[src/rtl/bullet_hit_responder_pkg.sv]
// Shared types and constants for the bullet hit responder and its collision helpers.
package bullet_hit_responder_pkg;

  localparam int SLOT_COUNT = 8;
  localparam int X_W        = 10;
  localparam int Y_W        = 9;

  typedef enum logic [1:0] {
    ST_IDLE  = 2'd0,
    ST_START = 2'd1,
    ST_SCAN  = 2'd2,
    ST_APPLY = 2'd3
  } state_e;

  typedef struct packed {
    logic           active;
    logic           color;
    logic [X_W-1:0] x;
    logic [Y_W-1:0] y;
  } slot_t;

  // HP after damage, clamped at zero instead of wrapping
  function automatic logic [7:0] sat_sub(input logic [7:0] hp_val, input logic [7:0] dmg);
    logic [7:0] res;
    if (dmg >= hp_val) begin
      res = 8'd0;
    end else begin
      res = hp_val - dmg;
    end
    return res;
  endfunction

endpackage

[src/rtl/bullet_hit_responder_hit_test.sv]
// Combinational box test: both unsigned coordinate distances strictly below HIT_RADIUS.
module bullet_hit_responder_hit_test #(
  parameter int X_W        = 10,
  parameter int Y_W        = 9,
  parameter int HIT_RADIUS = 8
) (
  input  logic [X_W-1:0] bx,
  input  logic [Y_W-1:0] by,
  input  logic [X_W-1:0] px,
  input  logic [Y_W-1:0] py,
  output logic           hit
);

  localparam logic [X_W:0] RAD_X = (X_W+1)'(HIT_RADIUS);
  localparam logic [Y_W:0] RAD_Y = (Y_W+1)'(HIT_RADIUS);

  logic [X_W:0] dx_s;
  logic [Y_W:0] dy_s;

  // Magnitudes are one bit wider than the coordinates so no difference can wrap
  always_comb begin
    if (bx >= px) begin
      dx_s = {1'b0, bx} - {1'b0, px};
    end else begin
      dx_s = {1'b0, px} - {1'b0, bx};
    end
    if (by >= py) begin
      dy_s = {1'b0, by} - {1'b0, py};
    end else begin
      dy_s = {1'b0, py} - {1'b0, by};
    end
    hit = (dx_s < RAD_X) && (dy_s < RAD_Y);
  end

endmodule

[src/rtl/bullet_hit_responder.sv]
// Bullet table owner and damage-scan responder: answers collision queries and applies
// the calculator's per-frame damage to player HP.
module bullet_hit_responder
  import bullet_hit_responder_pkg::*;
#(
  parameter int HIT_RADIUS   = 8,
  parameter int MAX_HP       = 200,
  parameter int X_W          = bullet_hit_responder_pkg::X_W,
  parameter int Y_W          = bullet_hit_responder_pkg::Y_W,
  parameter int SCAN_TIMEOUT = 16
) (
  input  logic           clk,
  input  logic           rst_n,
  input  logic           frame_tick,
  input  logic [X_W-1:0] player_x,
  input  logic [Y_W-1:0] player_y,
  input  logic           wr_en,
  input  logic [2:0]     wr_idx,
  input  logic [X_W-1:0] wr_x,
  input  logic [Y_W-1:0] wr_y,
  input  logic           wr_active,
  input  logic           wr_color,
  output logic           scan_start,
  input  logic [2:0]     calc_index,
  output logic           collide,
  output logic           color,
  input  logic [7:0]     calc_damage,
  input  logic           calc_complete,
  output logic [7:0]     hp,
  output logic           dead,
  output logic           hp_update,
  input  logic           hp_reload,
  output logic           overrun,
  output logic           scan_error
);

  localparam int CNT_W = $clog2(SCAN_TIMEOUT + 1);
  localparam logic [CNT_W-1:0] CNT_LAST = CNT_W'(SCAN_TIMEOUT - 1);

  slot_t            slot_r [SLOT_COUNT];
  state_e           state_r;
  state_e           state_next_s;
  logic [CNT_W-1:0] cnt_r;
  logic [7:0]       dmg_r;
  logic             timeout_s;
  logic [7:0]       hp_r;
  logic [7:0]       hp_new_s;
  logic             dead_r;
  logic             hp_update_r;
  logic             scan_start_r;
  logic             overrun_r;
  logic             scan_error_r;
  logic             hit_s;
  slot_t            sel_s;

  assign sel_s = slot_r[calc_index];

  bullet_hit_responder_hit_test #(
    .X_W        (X_W),
    .Y_W        (Y_W),
    .HIT_RADIUS (HIT_RADIUS)
  ) u_hit_test (
    .bx  (sel_s.x),
    .by  (sel_s.y),
    .px  (player_x),
    .py  (player_y),
    .hit (hit_s)
  );

  assign collide    = sel_s.active & hit_s;
  assign color      = sel_s.color;
  assign scan_start = scan_start_r;
  assign hp         = hp_r;
  assign dead       = dead_r;
  assign hp_update  = hp_update_r;
  assign overrun    = overrun_r;
  assign scan_error = scan_error_r;

  // Slot table: spawner writes are accepted in every FSM state
  always_ff @(posedge clk or negedge rst_n) begin
    if (!rst_n) begin
      for (int i = 0; i < SLOT_COUNT; i++) begin
        slot_r[i] <= '0;
      end
    end else if (wr_en) begin
      slot_r[wr_idx] <= '{active: wr_active, color: wr_color, x: wr_x, y: wr_y};
    end
  end

  // Next-state decode; the timeout fires on the last permitted SCAN cycle without completion
  always_comb begin
    state_next_s = state_r;
    timeout_s    = 1'b0;
    case (state_r)
      ST_IDLE: begin
        if (frame_tick && !dead_r) begin
          state_next_s = ST_START;
        end else begin
          state_next_s = ST_IDLE;
        end
      end
      ST_START: state_next_s = ST_SCAN;
      ST_SCAN: begin
        if (calc_complete) begin
          state_next_s = ST_APPLY;
        end else if (cnt_r == CNT_LAST) begin
          state_next_s = ST_IDLE;
          timeout_s    = 1'b1;
        end else begin
          state_next_s = ST_SCAN;
        end
      end
      ST_APPLY: state_next_s = ST_IDLE;
      default:  state_next_s = ST_IDLE;
    endcase
  end

  // State register, scan timeout counter and latched damage
  always_ff @(posedge clk or negedge rst_n) begin
    if (!rst_n) begin
      state_r      <= ST_IDLE;
      cnt_r        <= '0;
      dmg_r        <= 8'd0;
      scan_start_r <= 1'b0;
    end else begin
      state_r      <= state_next_s;
      scan_start_r <= (state_next_s == ST_START);
      if (state_r == ST_START) begin
        cnt_r <= '0;
      end else if (state_r == ST_SCAN) begin
        cnt_r <= cnt_r + CNT_W'(1);
      end
      if (state_r == ST_SCAN && calc_complete) begin
        dmg_r <= calc_damage;
      end
    end
  end

  assign hp_new_s = sat_sub(hp_r, dmg_r);

  // HP update: reload wins over a concurrent APPLY, dead tracks the new value on the same edge
  always_ff @(posedge clk or negedge rst_n) begin
    if (!rst_n) begin
      hp_r        <= 8'(MAX_HP);
      dead_r      <= 1'b0;
      hp_update_r <= 1'b0;
    end else if (hp_reload) begin
      hp_r        <= 8'(MAX_HP);
      dead_r      <= 1'b0;
      hp_update_r <= 1'b1;
    end else if (state_r == ST_APPLY) begin
      hp_r        <= hp_new_s;
      dead_r      <= (hp_new_s == 8'd0);
      hp_update_r <= 1'b1;
    end else begin
      hp_update_r <= 1'b0;
    end
  end

  // Sticky error flags, cleared only by reset
  always_ff @(posedge clk or negedge rst_n) begin
    if (!rst_n) begin
      overrun_r    <= 1'b0;
      scan_error_r <= 1'b0;
    end else begin
      if (frame_tick && state_r != ST_IDLE) begin
        overrun_r <= 1'b1;
      end
      if (timeout_s) begin
        scan_error_r <= 1'b1;
      end
    end
  end

endmodule

[config.mk]
export PLATFORM = asap7
export DESIGN_NAME = bullet_hit_responder
export DESIGN_NICKNAME = d
export VERILOG_FILES = /design/src/rtl/bullet_hit_responder_pkg.sv /design/src/rtl/bullet_hit_responder_hit_test.sv /design/src/rtl/bullet_hit_responder.sv
export SDC_FILE = /design/constraint.sdc
export NUM_CORES = 1
export LEC_CHECK = 0
export ABC_AREA = 1
export BUFFER_PORTS_ARGS = -buffer_cell BUFx2_ASAP7_75t_R
export CAP_MARGIN = 25
export CORE_ASPECT_RATIO = 0.6
export CORE_MARGIN = 1
export CORE_UTILIZATION = 40
export CORNER = TC
export CTS_CLUSTER_SIZE = 24
export DETAILED_ROUTE_END_ITERATION = 10
export PLACE_DENSITY = 0.7
export SLEW_MARGIN = 10
export SYNTH_ARGS = -nofsm -noshare
export SYNTH_HDL_FRONTEND = slang
export SYNTH_SLANG_ARGS = --single-unit
[constraint.sdc]
# times in ps, capacitances in fF
create_clock -name clk -period 636 [get_ports clk]
set_input_delay 127.2 -clock clk [delete_from_list [all_inputs] [get_ports clk]]
set_output_delay 127.2 -clock clk [all_outputs]
set_load 2 [all_outputs]
==> impl_results.md, run 1 <==
- Outcome: complete, but fails checks
- Violated checks: setup timing
- Total global routing overflow: 0
- Number of ports placed on the die boundary: between 70 and 80
- Wire length the detailed router placed on M2: 1968 microns
- Final standard cell area without fillers: 244.1 sq um
- Comb power frac: 0.418
- Clock tree root driver cell: BUFx8
- Aggregate routed wire length: ~4600 microns
- Sequential group share of total power: 0.338
- Count of yosys warnings during synthesis: 1
- Wire length on M3: 1927 microns
- Die footprint: 603.9 sq um
- Remaining max-slew budget at the tightest pin: 0.1930
- Net switching power: about 0.57 mW
- Fraction of final layout cells with drive strength greater than 1: 0.2337
- Number of global-route vias before repair: 13.42k
- All-Layer GR Usage: 0.09387
- Worst setup EP type: output pin
- Number of library cell types mapped by synthesis: 40
- DP Worst Slack: -25.78 ps
- R2r endpoint: dead
- Skew-Pair Late Insertion Delay: 82 ps
- Arr. time, crit path: approximately 530 ps
- Top cell type's share of synthesized area: 0.3664
- Hold/Removal Path Class: reg2reg
- Relative contribution of the clock network to total power: 0.244
- Largest net degree at the start of global routing: 61
- Number of cell rows: 64
- Count of buffer and inverter cells on the critical path: 6
- Ys flop type: DFFASRHQNx1
- Element type at the critical path start: primary input
- Number of diodes: 0
- Largest stage delay on the critical path: 37 ps
- Placement-stage cell area: ~230 sq um
- Critical Path Slowest Stage Cell: AND2x2
- Post-Syn Instances: 1594
- Avg Synthesized Cell Area: approximately 0.13 sq um
- Most common library cell in the layout ignoring fill and taps: NOR2x1
- Cell Int Power: around 0.9 mW
- Most used cells in the layout excluding fill and tap cells: 253 x NOR2x1, 228 x NAND2x1, 196 x DFFASRHQNx1, 196 x TIEHIx1, 183 x INVx1
- Core area: between 500 and 600 sq um
- Routed via count: about 15k
- Number of hold buffers added after cts: 0
- Setup repair after global routing missed its margin: true
- Critical path fanouts, max: 34
- Routed wire length on M4: around 620 microns
- Required time at the worst-slack endpoint: 509 ps
- Hold path start: scan_error
- Wire length per cell after detailed routing: 2.119 microns
- Fmax: between 1500 and 2000 MHz
- Clk buf depth: 2
- Net switching share of the total power: 0.3830
- Net total in the final layout: 2077
- Share of synthesized area occupied by flip-flops and latches: 0.3664
- Mean number of vias per cell: 6.937
- Min Tclk post-route: 658.0 ps
- Number of cell instances on the worst register-to-register path: 13
- Port bufs: 74
- Wire length of the first global-routing pass: 7243 microns
- Share of synthesized registers carrying an async set or reset: 1.000
- First-pass iteration count of the detailed router: 5
- Cell count of the worst hold path: 1
- Worst reg-to-reg setup slack: between 200 and 250 ps
- Number of hold-slack violations in the final timing report: 0
- Slack of the critical path: -21.96 ps
- Critical-path cell list: BUFx12f > BUFx12f > AND2x2 > NOR2x1 > OAI21x1 > AOI21x1 > BUFx3 > OAI21x1 > BUFx3 > NAND2x2 > NOR2x1 > AOI21x1 > OAI21x1 > BUFx6f > NOR2x1 > OAI21x1 > NAND2x1 > NOR2x1 > NAND2x1 > NOR3x1 > BUFx3
- Final cycle utilization of the critical path: 1.035
- Placer's final routability congestion estimate: 0.5942
- Initial standard-cell utilization of the core: 0.4046
- Final setup skew: around 6.0 ps
- HPWL after DPL: 3488 microns
- Remaining DRCs: 0
- Worst VDD drop: 2.145 mV
- Power density over cell area: 6133 mW/mm^2
- Clock-pin slew on the worst setup and hold paths: about 15 ps
- Slew at the pin with the worst max-slew slack: approximately 260 ps
- Area added between synthesis and finish: 20.39%
- Top post-synthesis cells by area: DFFASRHQNx1 37%, NOR2x1 11%, NAND2x1 9.9%, OAI21x1 8.0%, AOI21x1 7.0%
- CTS tree: built
- Die height: 19.44 microns
- Number of slew-limit violations in the final report: 0
- # H-tree levels: 4
- Antenna Violating Nets Remaining: 0
- Total clock sinks: 196
- Dominant cell type by area after synthesis: DFFASRHQNx1
- Setup violations, final: 1
- CP delay by family, top: simple AND/OR/NAND/NOR gates
- Violation count after the first detailed-routing iteration: 270
- Startpoint of the most critical register-to-register path: hp[0]
- Synth Register Bits: 196
- Chip width: 31.07 microns
- Post-synthesis instance area: 202.8 sq um
- Reported leakage power: 168.2 nW
- Clock buffer count from CTS: 17
- Critical path start-end classification: in2out
- Max-cap check violation count: 0
- Hold Path End: scan_error
==> cell families (layout without fill, tap and decap cells) <==
kind of cell | Yosys count | after routing | share of synthesized area
and+or+nand+nor | 587 | 587 | 0.2675
AOI/OAI and AO/OA | 513 | 513 | 0.2678
buffers and inverters | 281 | 516 | 0.08427
DFF | 196 | 196 | 0.3664
xor gates and xnor gates | 9 | 9 | 0.007119
adders and majority gates | 7 | 7 | 0.006687
other | 1 | 196 | 0.0002157
==> stage by stage <==
stage | instances | total power, mW | utilization | TNS [ps] | hold WS (ps)
floorplan | 1789 | 0.9883 | - | 0 | 53.71
global placement | 2127 | 1.112 | 0.4627 | -17.69 | 55.95
detailed placement | 2127 | 1.121 | 0.4627 | -25.78 | 55.91
CTS | 2172 | 1.493 | 0.4836 | -1.650 | 55.46
global route | 2185 | 1.550 | 0.4872 | -33.53 | 57.01
finish | 2185 | 1.497 | 0.4872 | -21.96 | 55.27
==> worst max-delay path by stage <==
stage                  startpoint       to  slack, ps  cells after the start
floorplan           calc_index[0]  collide         21                     18
global placement    calc_index[0]  collide        -18                     22
detailed placement  calc_index[0]  collide        -26                     22
CTS                 calc_index[0]  collide         -2                     20
global route        calc_index[0]  collide        -34                     19
finish              calc_index[0]  collide        -22                     21
==> routing by layer <==
layer,track usage,vias up,share of wire
M6,0,0,0
M3,0.1541,951,0.42
M1,-,5732,-
M7,0,-,0
M4,0.03313,84,0.13
M2,0.2582,8391,0.42
M5,0.01969,0,0.025
==> synth_stat cells (4+ instances only) <==
master	n
NOR2x1	256
NAND2x1	230
DFFASRHQNx1	196
INVx1	187
AO21x1	161
OAI21x1	139
AOI21x1	121
OA21x2	80
BUFx2	50
AND2x2	31
NAND3x1	27
AND3x1	14
BUFx3	13
BUFx6f	11
OR3x1	7
BUFx4f	6
FAx1	6
NOR3x1	6
OR2x2	6
XNOR2x2	6
AO32x1	5
INVx2	5
NAND2x2	5
BUFx12f	4
==> power by group through the flow <==
stage	registers [mW]	clock network [mW]	logic, mW
finish	0.506	0.365	0.626
detailed placement	0.511	0	0.610
global route	0.511	0.380	0.659
floorplan	0.502	0	0.486
CTS	0.505	0.368	0.619
global placement	0.511	0	0.601
==> area by class of cell <==
| type | count | area (sq um) |
|---|---|---|
| Fill cell | 2513 | 257.0 |
| Timing Repair inverter | 1 | 0.08748 |
| Inverter | 194 | 8.748 |
| Clock inverter | 13 | 2.070 |
| Tap cell | 161 | 4.695 |
| Clock buffer | 19 | 5.584 |
| Timing Repair Buffer | 289 | 28.26 |
| Multi-Input combinational cell | 1116 | 111.8 |
| Tie cell | 196 | 8.573 |
| Sequential cell | 196 | 74.30 |
==> state kept, by name, indices dropped and copies added (netlist names), 2 cells and up <==
register,flops
slot_r,168
dmg_r,8
hp,8
cnt_r,5
state_r,2
==> repair_timing <==
action | 4_1_cts | 5_1_grt
pin swaps | 33 | 34
setup buffers | 11 | 13
endpoints found under the setup margin | 1 | 1
gates cloned | 2 | 0
gates resized for setup | 30 | 13
No activity file was read; power rests on OpenSTA's default activity.
==> run 2, diff against run 1 <==
Settings changed: PLACE_DENSITY 0.7 to default.
==> impl_results.md, run 2 (same netlist as run 1, synthesis figures left out) <==
- Largest net degree at the start of global routing: 78
- Remaining DRCs: 0
- Number of diodes: 0
- Mean number of vias per cell: 6.935
- Fraction of final layout cells with drive strength greater than 1: 0.2524
- Wire length of the first global-routing pass: roughly 7500 microns
- Initial standard-cell utilization of the core: 0.4046
- Reported leakage power: 175.2 nW
- Required time at the worst-slack endpoint: 509 ps
- Worst reg-to-reg setup slack: 227 ps
- Die footprint: ~600 sq um
- All-Layer GR Usage: 0.09897
- Setup violations, final: 1
- Net switching power: 0.5831 mW
- Chip width: 31.07 microns
- Violated checks: setup timing
- Largest reg by FF count: slot_r
- Min Tclk post-route: 646.7 ps
- Comb power frac: 0.421
- Clk buf depth: 2
- Number of slew-limit violations in the final report: 0
- # H-tree levels: 4
- Arr. time, crit path: 519 ps
- Sequential group share of total power: 0.332
- Placer's final routability congestion estimate: 0.5788
- Max-cap check violation count: 0
- Setup repair after global routing missed its margin: true
- Cell Int Power: between 0.9 and 1 mW
- Critical path fanouts, max: 22
- First-pass iteration count of the detailed router: 4
- Relative contribution of the clock network to total power: 0.247
- Final setup skew: slightly above 8 ps
- Number of cell rows: 64
- Port bufs: 74
- Worst VDD drop: 2.799 mV
- Net switching share of the total power: 0.3820
- Most common library cell in the layout ignoring fill and taps: NOR2x1
- Worst Hold Slack: between 30 and 40 ps
- Number of hold-slack violations in the final timing report: 0
- Aggregate routed wire length: 4887 microns
- Antenna Violating Nets Remaining: 0
- Number of flip-flops in the largest register: 168
- Net total in the final layout: 2101
- Clock tree root driver cell: BUFx8
- CTS tree: built
- R2r endpoint: dead
- Wire length per cell after detailed routing: 2.212 microns
- Slew at the pin with the worst max-slew slack: 310.1 ps
- Worst setup EP type: output pin
- Number of ports placed on the die boundary: between 70 and 80
- Fmax: around 1500 MHz
- Final cycle utilization of the critical path: 1.017
- Core area: 501.1 sq um
- Most used cells in the layout excluding fill and tap cells: 245 x NOR2x1, 222 x NAND2x1, 196 x DFFASRHQNx1, 196 x TIEHIx1, 182 x INVx1
- Die height: 19.44 microns
- Hold/Removal Path Class: in2async
- Number of hold buffers added after cts: 0
- Skew-Pair Late Insertion Delay: 83 ps
- Element type at the critical path start: primary input
- Remaining max-slew budget at the tightest pin: 0.03103
- HPWL after DPL: 3478 microns
- Number of global-route vias before repair: 13.48k
- Power density over cell area: 6121 mW/mm^2
- Total global routing overflow: 0
- Area added between synthesis and finish: 23.00%
- Critical path start-end classification: in2out
- Clock buffer count from CTS: 17
- Clock-pin slew on the worst setup and hold paths: 17 ps
- Routed via count: between 15k and 20k
- Total clock sinks: 196
- Startpoint of the most critical register-to-register path: hp[0]
- Outcome: complete, but fails checks
- Number of cell instances on the worst register-to-register path: 13
- Violation count after the first detailed-routing iteration: 302
- Final Power: 1.526 mW
- Slack of the critical path: -10.66 ps
-- run 2: power by group through the flow --
stage / Combinational (mW) / Sequential (mW) / Clock, mW
finish: 0.642 / 0.507 / 0.378
global placement: 0.607 / 0.512 / 0
detailed placement: 0.612 / 0.512 / 0
global route: 0.675 / 0.512 / 0.392
CTS: 0.639 / 0.506 / 0.380
floorplan: 0.486 / 0.502 / 0
-- run 2: layout make-up --
cell class                      instances  area, sq um
Fill cell                            2678        251.7
Timing Repair Buffer                  313        31.90
Inverter                              194        8.850
Tap cell                              161        4.695
Clock inverter                         11        1.866
Clock buffer                           21        5.963
Sequential cell                       196        74.30
Timing Repair inverter                  1       0.1458
Tie cell                              196        8.573
Multi-Input combinational cell       1116        113.1
-- run 2: critical path, cell delays in order --
cell	delay [ps]
BUFx12f	19
BUFx16f	31
NAND2x1	15
AND3x1	31
INVx1	12
NAND2x1	15
AOI21x1	26
INVx2	18
OAI21x1	17
BUFx3	22
OAI21x1	14
AOI21x1	16
BUFx3	22
AOI21x1	18
NAND2x1	13
NAND2x1	16
NOR2x1	15
NAND2x1	16
NOR3x1	17
BUFx3	22
-- run 2: worst max-delay path by stage --
stage,cells after the start,start,slack (ps),to
2_1_floorplan,18,calc_index[0],21,collide
3_3_place_gp,21,calc_index[0],-25,collide
3_5_place_dp,21,calc_index[0],-28,collide
4_1_cts,22,calc_index[0],-6,collide
5_1_grt,21,calc_index[0],-28,collide
6_report,20,calc_index[0],-11,collide
-- run 2: per-stage QoR --
step / TNS [ps] / instances / util / worst slack (ps) / area [sq um]
2_1_floorplan: 0 / 1789 / - / 20.59 / 211.3
5_1_grt: -28.28 / 2209 / 0.4977 / -28.28 / 249.4
3_5_place_dp: -27.72 / 2133 / 0.4644 / -27.72 / 232.7
4_1_cts: -5.996 / 2202 / 0.4953 / -5.996 / 248.2
6_report: -10.66 / 2209 / 0.4977 / -10.66 / 249.4
3_3_place_gp: -25.12 / 2133 / 0.4644 / -25.12 / 232.7
-- run 2: what timing repair did --
item / CTS / global route
endpoints found under the setup margin: 1 / 1
endpoints found under the hold margin: 0 / 0
resized for setup: 60 / 10
pin swaps: 50 / 37
setup buffers: 28 / 6
cloned: 9 / 1
-- run 2: per-layer routing --
| layer | up-vias | share of wire | routed length (microns) | GRT usage |
|---|---|---|---|---|
| M7 | - | 0 | 0 | 0 |
| M5 | 0 | 0.024 | 115 | 0.01862 |
| M3 | 867 | 0.41 | 2012 | 0.1606 |
| M6 | 0 | 0 | 0 | 0 |
| M2 | 8587 | 0.45 | 2180 | 0.2774 |
| M4 | 89 | 0.12 | 578 | 0.03415 |
| M1 | 5777 | - | - | - |
==> run 3, diff against run 2 <==
Clock period 636 ps to 740 ps, I/O delays scaled along.
==> impl_results.md, run 3 (same netlist as run 1, synthesis figures left out) <==
- First-pass iteration count of the detailed router: 6
- Core area: 501.1 sq um
- Mean number of vias per cell: 7.105
- Final cycle utilization of the critical path: 0.9762
- Worst setup EP type: output pin
- Number of cells in the finished layout apart from fillers: ~2.0k
- Max-cap check violation count: 0
- Largest reg by FF count: slot_r
- # placed instances: 1996
- Skew-Pair Late Insertion Delay: 83 ps
- Element type at the critical path start: primary input
- Critical Path Slowest Stage Cell: BUFx10
- HPWL after DPL: 3394 microns
- Reported leakage power: 148.8 nW
- Number of filler cells placed in the layout: between 2k and 3k
- Hold Path End: scan_error
- Number of diodes: 0
- # H-tree levels: 4
- Final setup skew: 8.145 ps
- Number of hold-slack violations in the final timing report: 0
- Clock buffer count from CTS: 17
- CTS tree: built
- Cell count of the worst hold path: 1
- Number of cell rows: 64
- Initial standard-cell utilization of the core: 0.4046
- Final standard cell area without fillers: 230.2 sq um
- Clock tree root driver cell: BUFx8
- Total Negative Setup Slacks: 0 ps
- Critical path start-end classification: in2out
- Final Power: 1.231 mW
- Total global routing overflow: 0
- Worst VDD drop: 2.458 mV
- Number of cell instances on the worst register-to-register path: 12
- Violation count after the first detailed-routing iteration: approximately 240
- Hold/Removal Path Class: reg2reg
- Fmax: ~1400 MHz
- Required time at the worst-slack endpoint: 592 ps
- Number of slew-limit violations in the final report: 0
- Area added between synthesis and finish: 13.53%
- Startpoint of the most critical register-to-register path: dmg_r[0]
- Worst Hold Slack: 56.62 ps
- Fraction of final layout cells with drive strength greater than 1: 0.1763
- Critical-path cell list: BUFx3 > BUFx10 > BUFx3 > NAND2x1 > NAND3x1 > AOI21x1 > OAI21x1 > INVx1 > AOI21x1 > INVx1 > AOI21x1 > OAI21x1 > BUFx6f > NOR2x1 > OAI21x1 > NAND2x1 > NOR2x1 > NAND2x1 > NOR3x1 > BUFx2
- Outcome: complete, no violations
- Largest stage delay on the critical path: 33 ps
- Arr. time, crit path: 574 ps
- Hold path start: scan_error
- Number of global-route vias before repair: about 13k
- Largest net degree at the start of global routing: 80
- R2r endpoint: dead
- Aggregate routed wire length: between 4000 and 5000 microns
- Count of buffer and inverter cells on the critical path: 7
- Storage element area: 74.30 sq um
- Remaining DRCs: 0
- Worst reg-to-reg setup slack: 327 ps
- Most common library cell in the layout ignoring fill and taps: NOR2x1
- Die height: 19.44 microns
- Antenna Violating Nets Remaining: 0
- Port bufs: 74
- Net total in the final layout: between 1.5k and 2k
- CP delay by family, top: buffers and inverters
- Number of flip-flops in the largest register: 168
- Chip width: 31.07 microns
- Critical path fanouts, max: 22
- Min Tclk post-route: about 720 ps
- Wire length per cell after detailed routing: 2.297 microns
- Most used cells in the layout excluding fill and tap cells: 253 x NOR2x1, 228 x NAND2x1, 196 x DFFASRHQNx1, 196 x TIEHIx1, 185 x INVx1
- All-Layer GR Usage: 0.09402
- Wire length of the first global-routing pass: 7128 microns
- Setup violations, final: 0
- Slew at the pin with the worst max-slew slack: 249.0 ps
- Area occupied by multi-input gates: 111.9 sq um
- Die footprint: a little over 600 sq um
- Total clock sinks: 196
- Placer's final routability congestion estimate: 0.5738
- Power density over cell area: 5349 mW/mm^2
- Routed via count: between 10k and 15k
- Remaining max-slew budget at the tightest pin: 0.2219
- Number of ports placed on the die boundary: 75
- Number of hold buffers added after cts: 0
- Placement-stage cell area: between 200 and 250 sq um
- Clock-pin slew on the worst setup and hold paths: 16 ps
- Clk buf depth: 2
## run 3: cell types whose count changed in the layout (fill, tap and decap cells not counted), sizes merged
cell / delta
BUF: -162
INV: -3
## run 3: layer usage
layer / vias up / global-route usage / wire length (microns)
M1: 5453 / - / -
M2: 8212 / 0.2644 / 2165
M3: 768 / 0.1485 / 1895
M4: 88 / 0.03511 / 514
M5: 2 / 0.01916 / 120
M6: 0 / 0 / 0
M7: - / 0 / 0
## run 3: final cells by class
class | count | share of cell area
multi-input cells | 1116 | 0.4860
flip-flops and latches | 196 | 0.3228
repair buffers | 153 | 0.06492
inverters | 194 | 0.03768
tie cells | 196 | 0.03724
clock buffers | 19 | 0.02426
well taps | 161 | 0.02039
clock inverters | 9 | 0.006714
## run 3: worst max path at each step
| stage | start | end | slack (ps) | depth (start not counted) |
|---|---|---|---|---|
| finish | calc_index[0] | collide | 18 | 20 |
| global route | calc_index[0] | collide | -3 | 21 |
| CTS | calc_index[0] | collide | 2 | 21 |
| detailed placement | calc_index[0] | collide | 2 | 21 |
| global placement | calc_index[0] | collide | 2 | 21 |
| floorplan | calc_index[0] | collide | 83 | 18 |
## run 3: where the power goes
group / total, mW / internal, mW / switching, mW
combinational: 0.497 / 0.219 / 0.277
sequential: 0.434 / 0.369 / 0.0644
clock: 0.301 / 0.167 / 0.134
## run 3: metrics by stage
| stage | worst slack (ps) | utilization |
|---|---|---|
| after floorplan | 82.99 | - |
| after global placement | 1.583 | 0.4382 |
| after detailed placement | 1.602 | 0.4382 |
| after CTS | 2.110 | 0.4524 |
| after global routing | -3.019 | 0.4594 |
| final | 17.59 | 0.4594 |
## run 3: what timing repair did
action	4_1_cts	5_1_grt
endpoints found under the setup margin	0	1
resized for setup	0	26
endpoints found under the hold margin	0	0
setup buffers	0	19
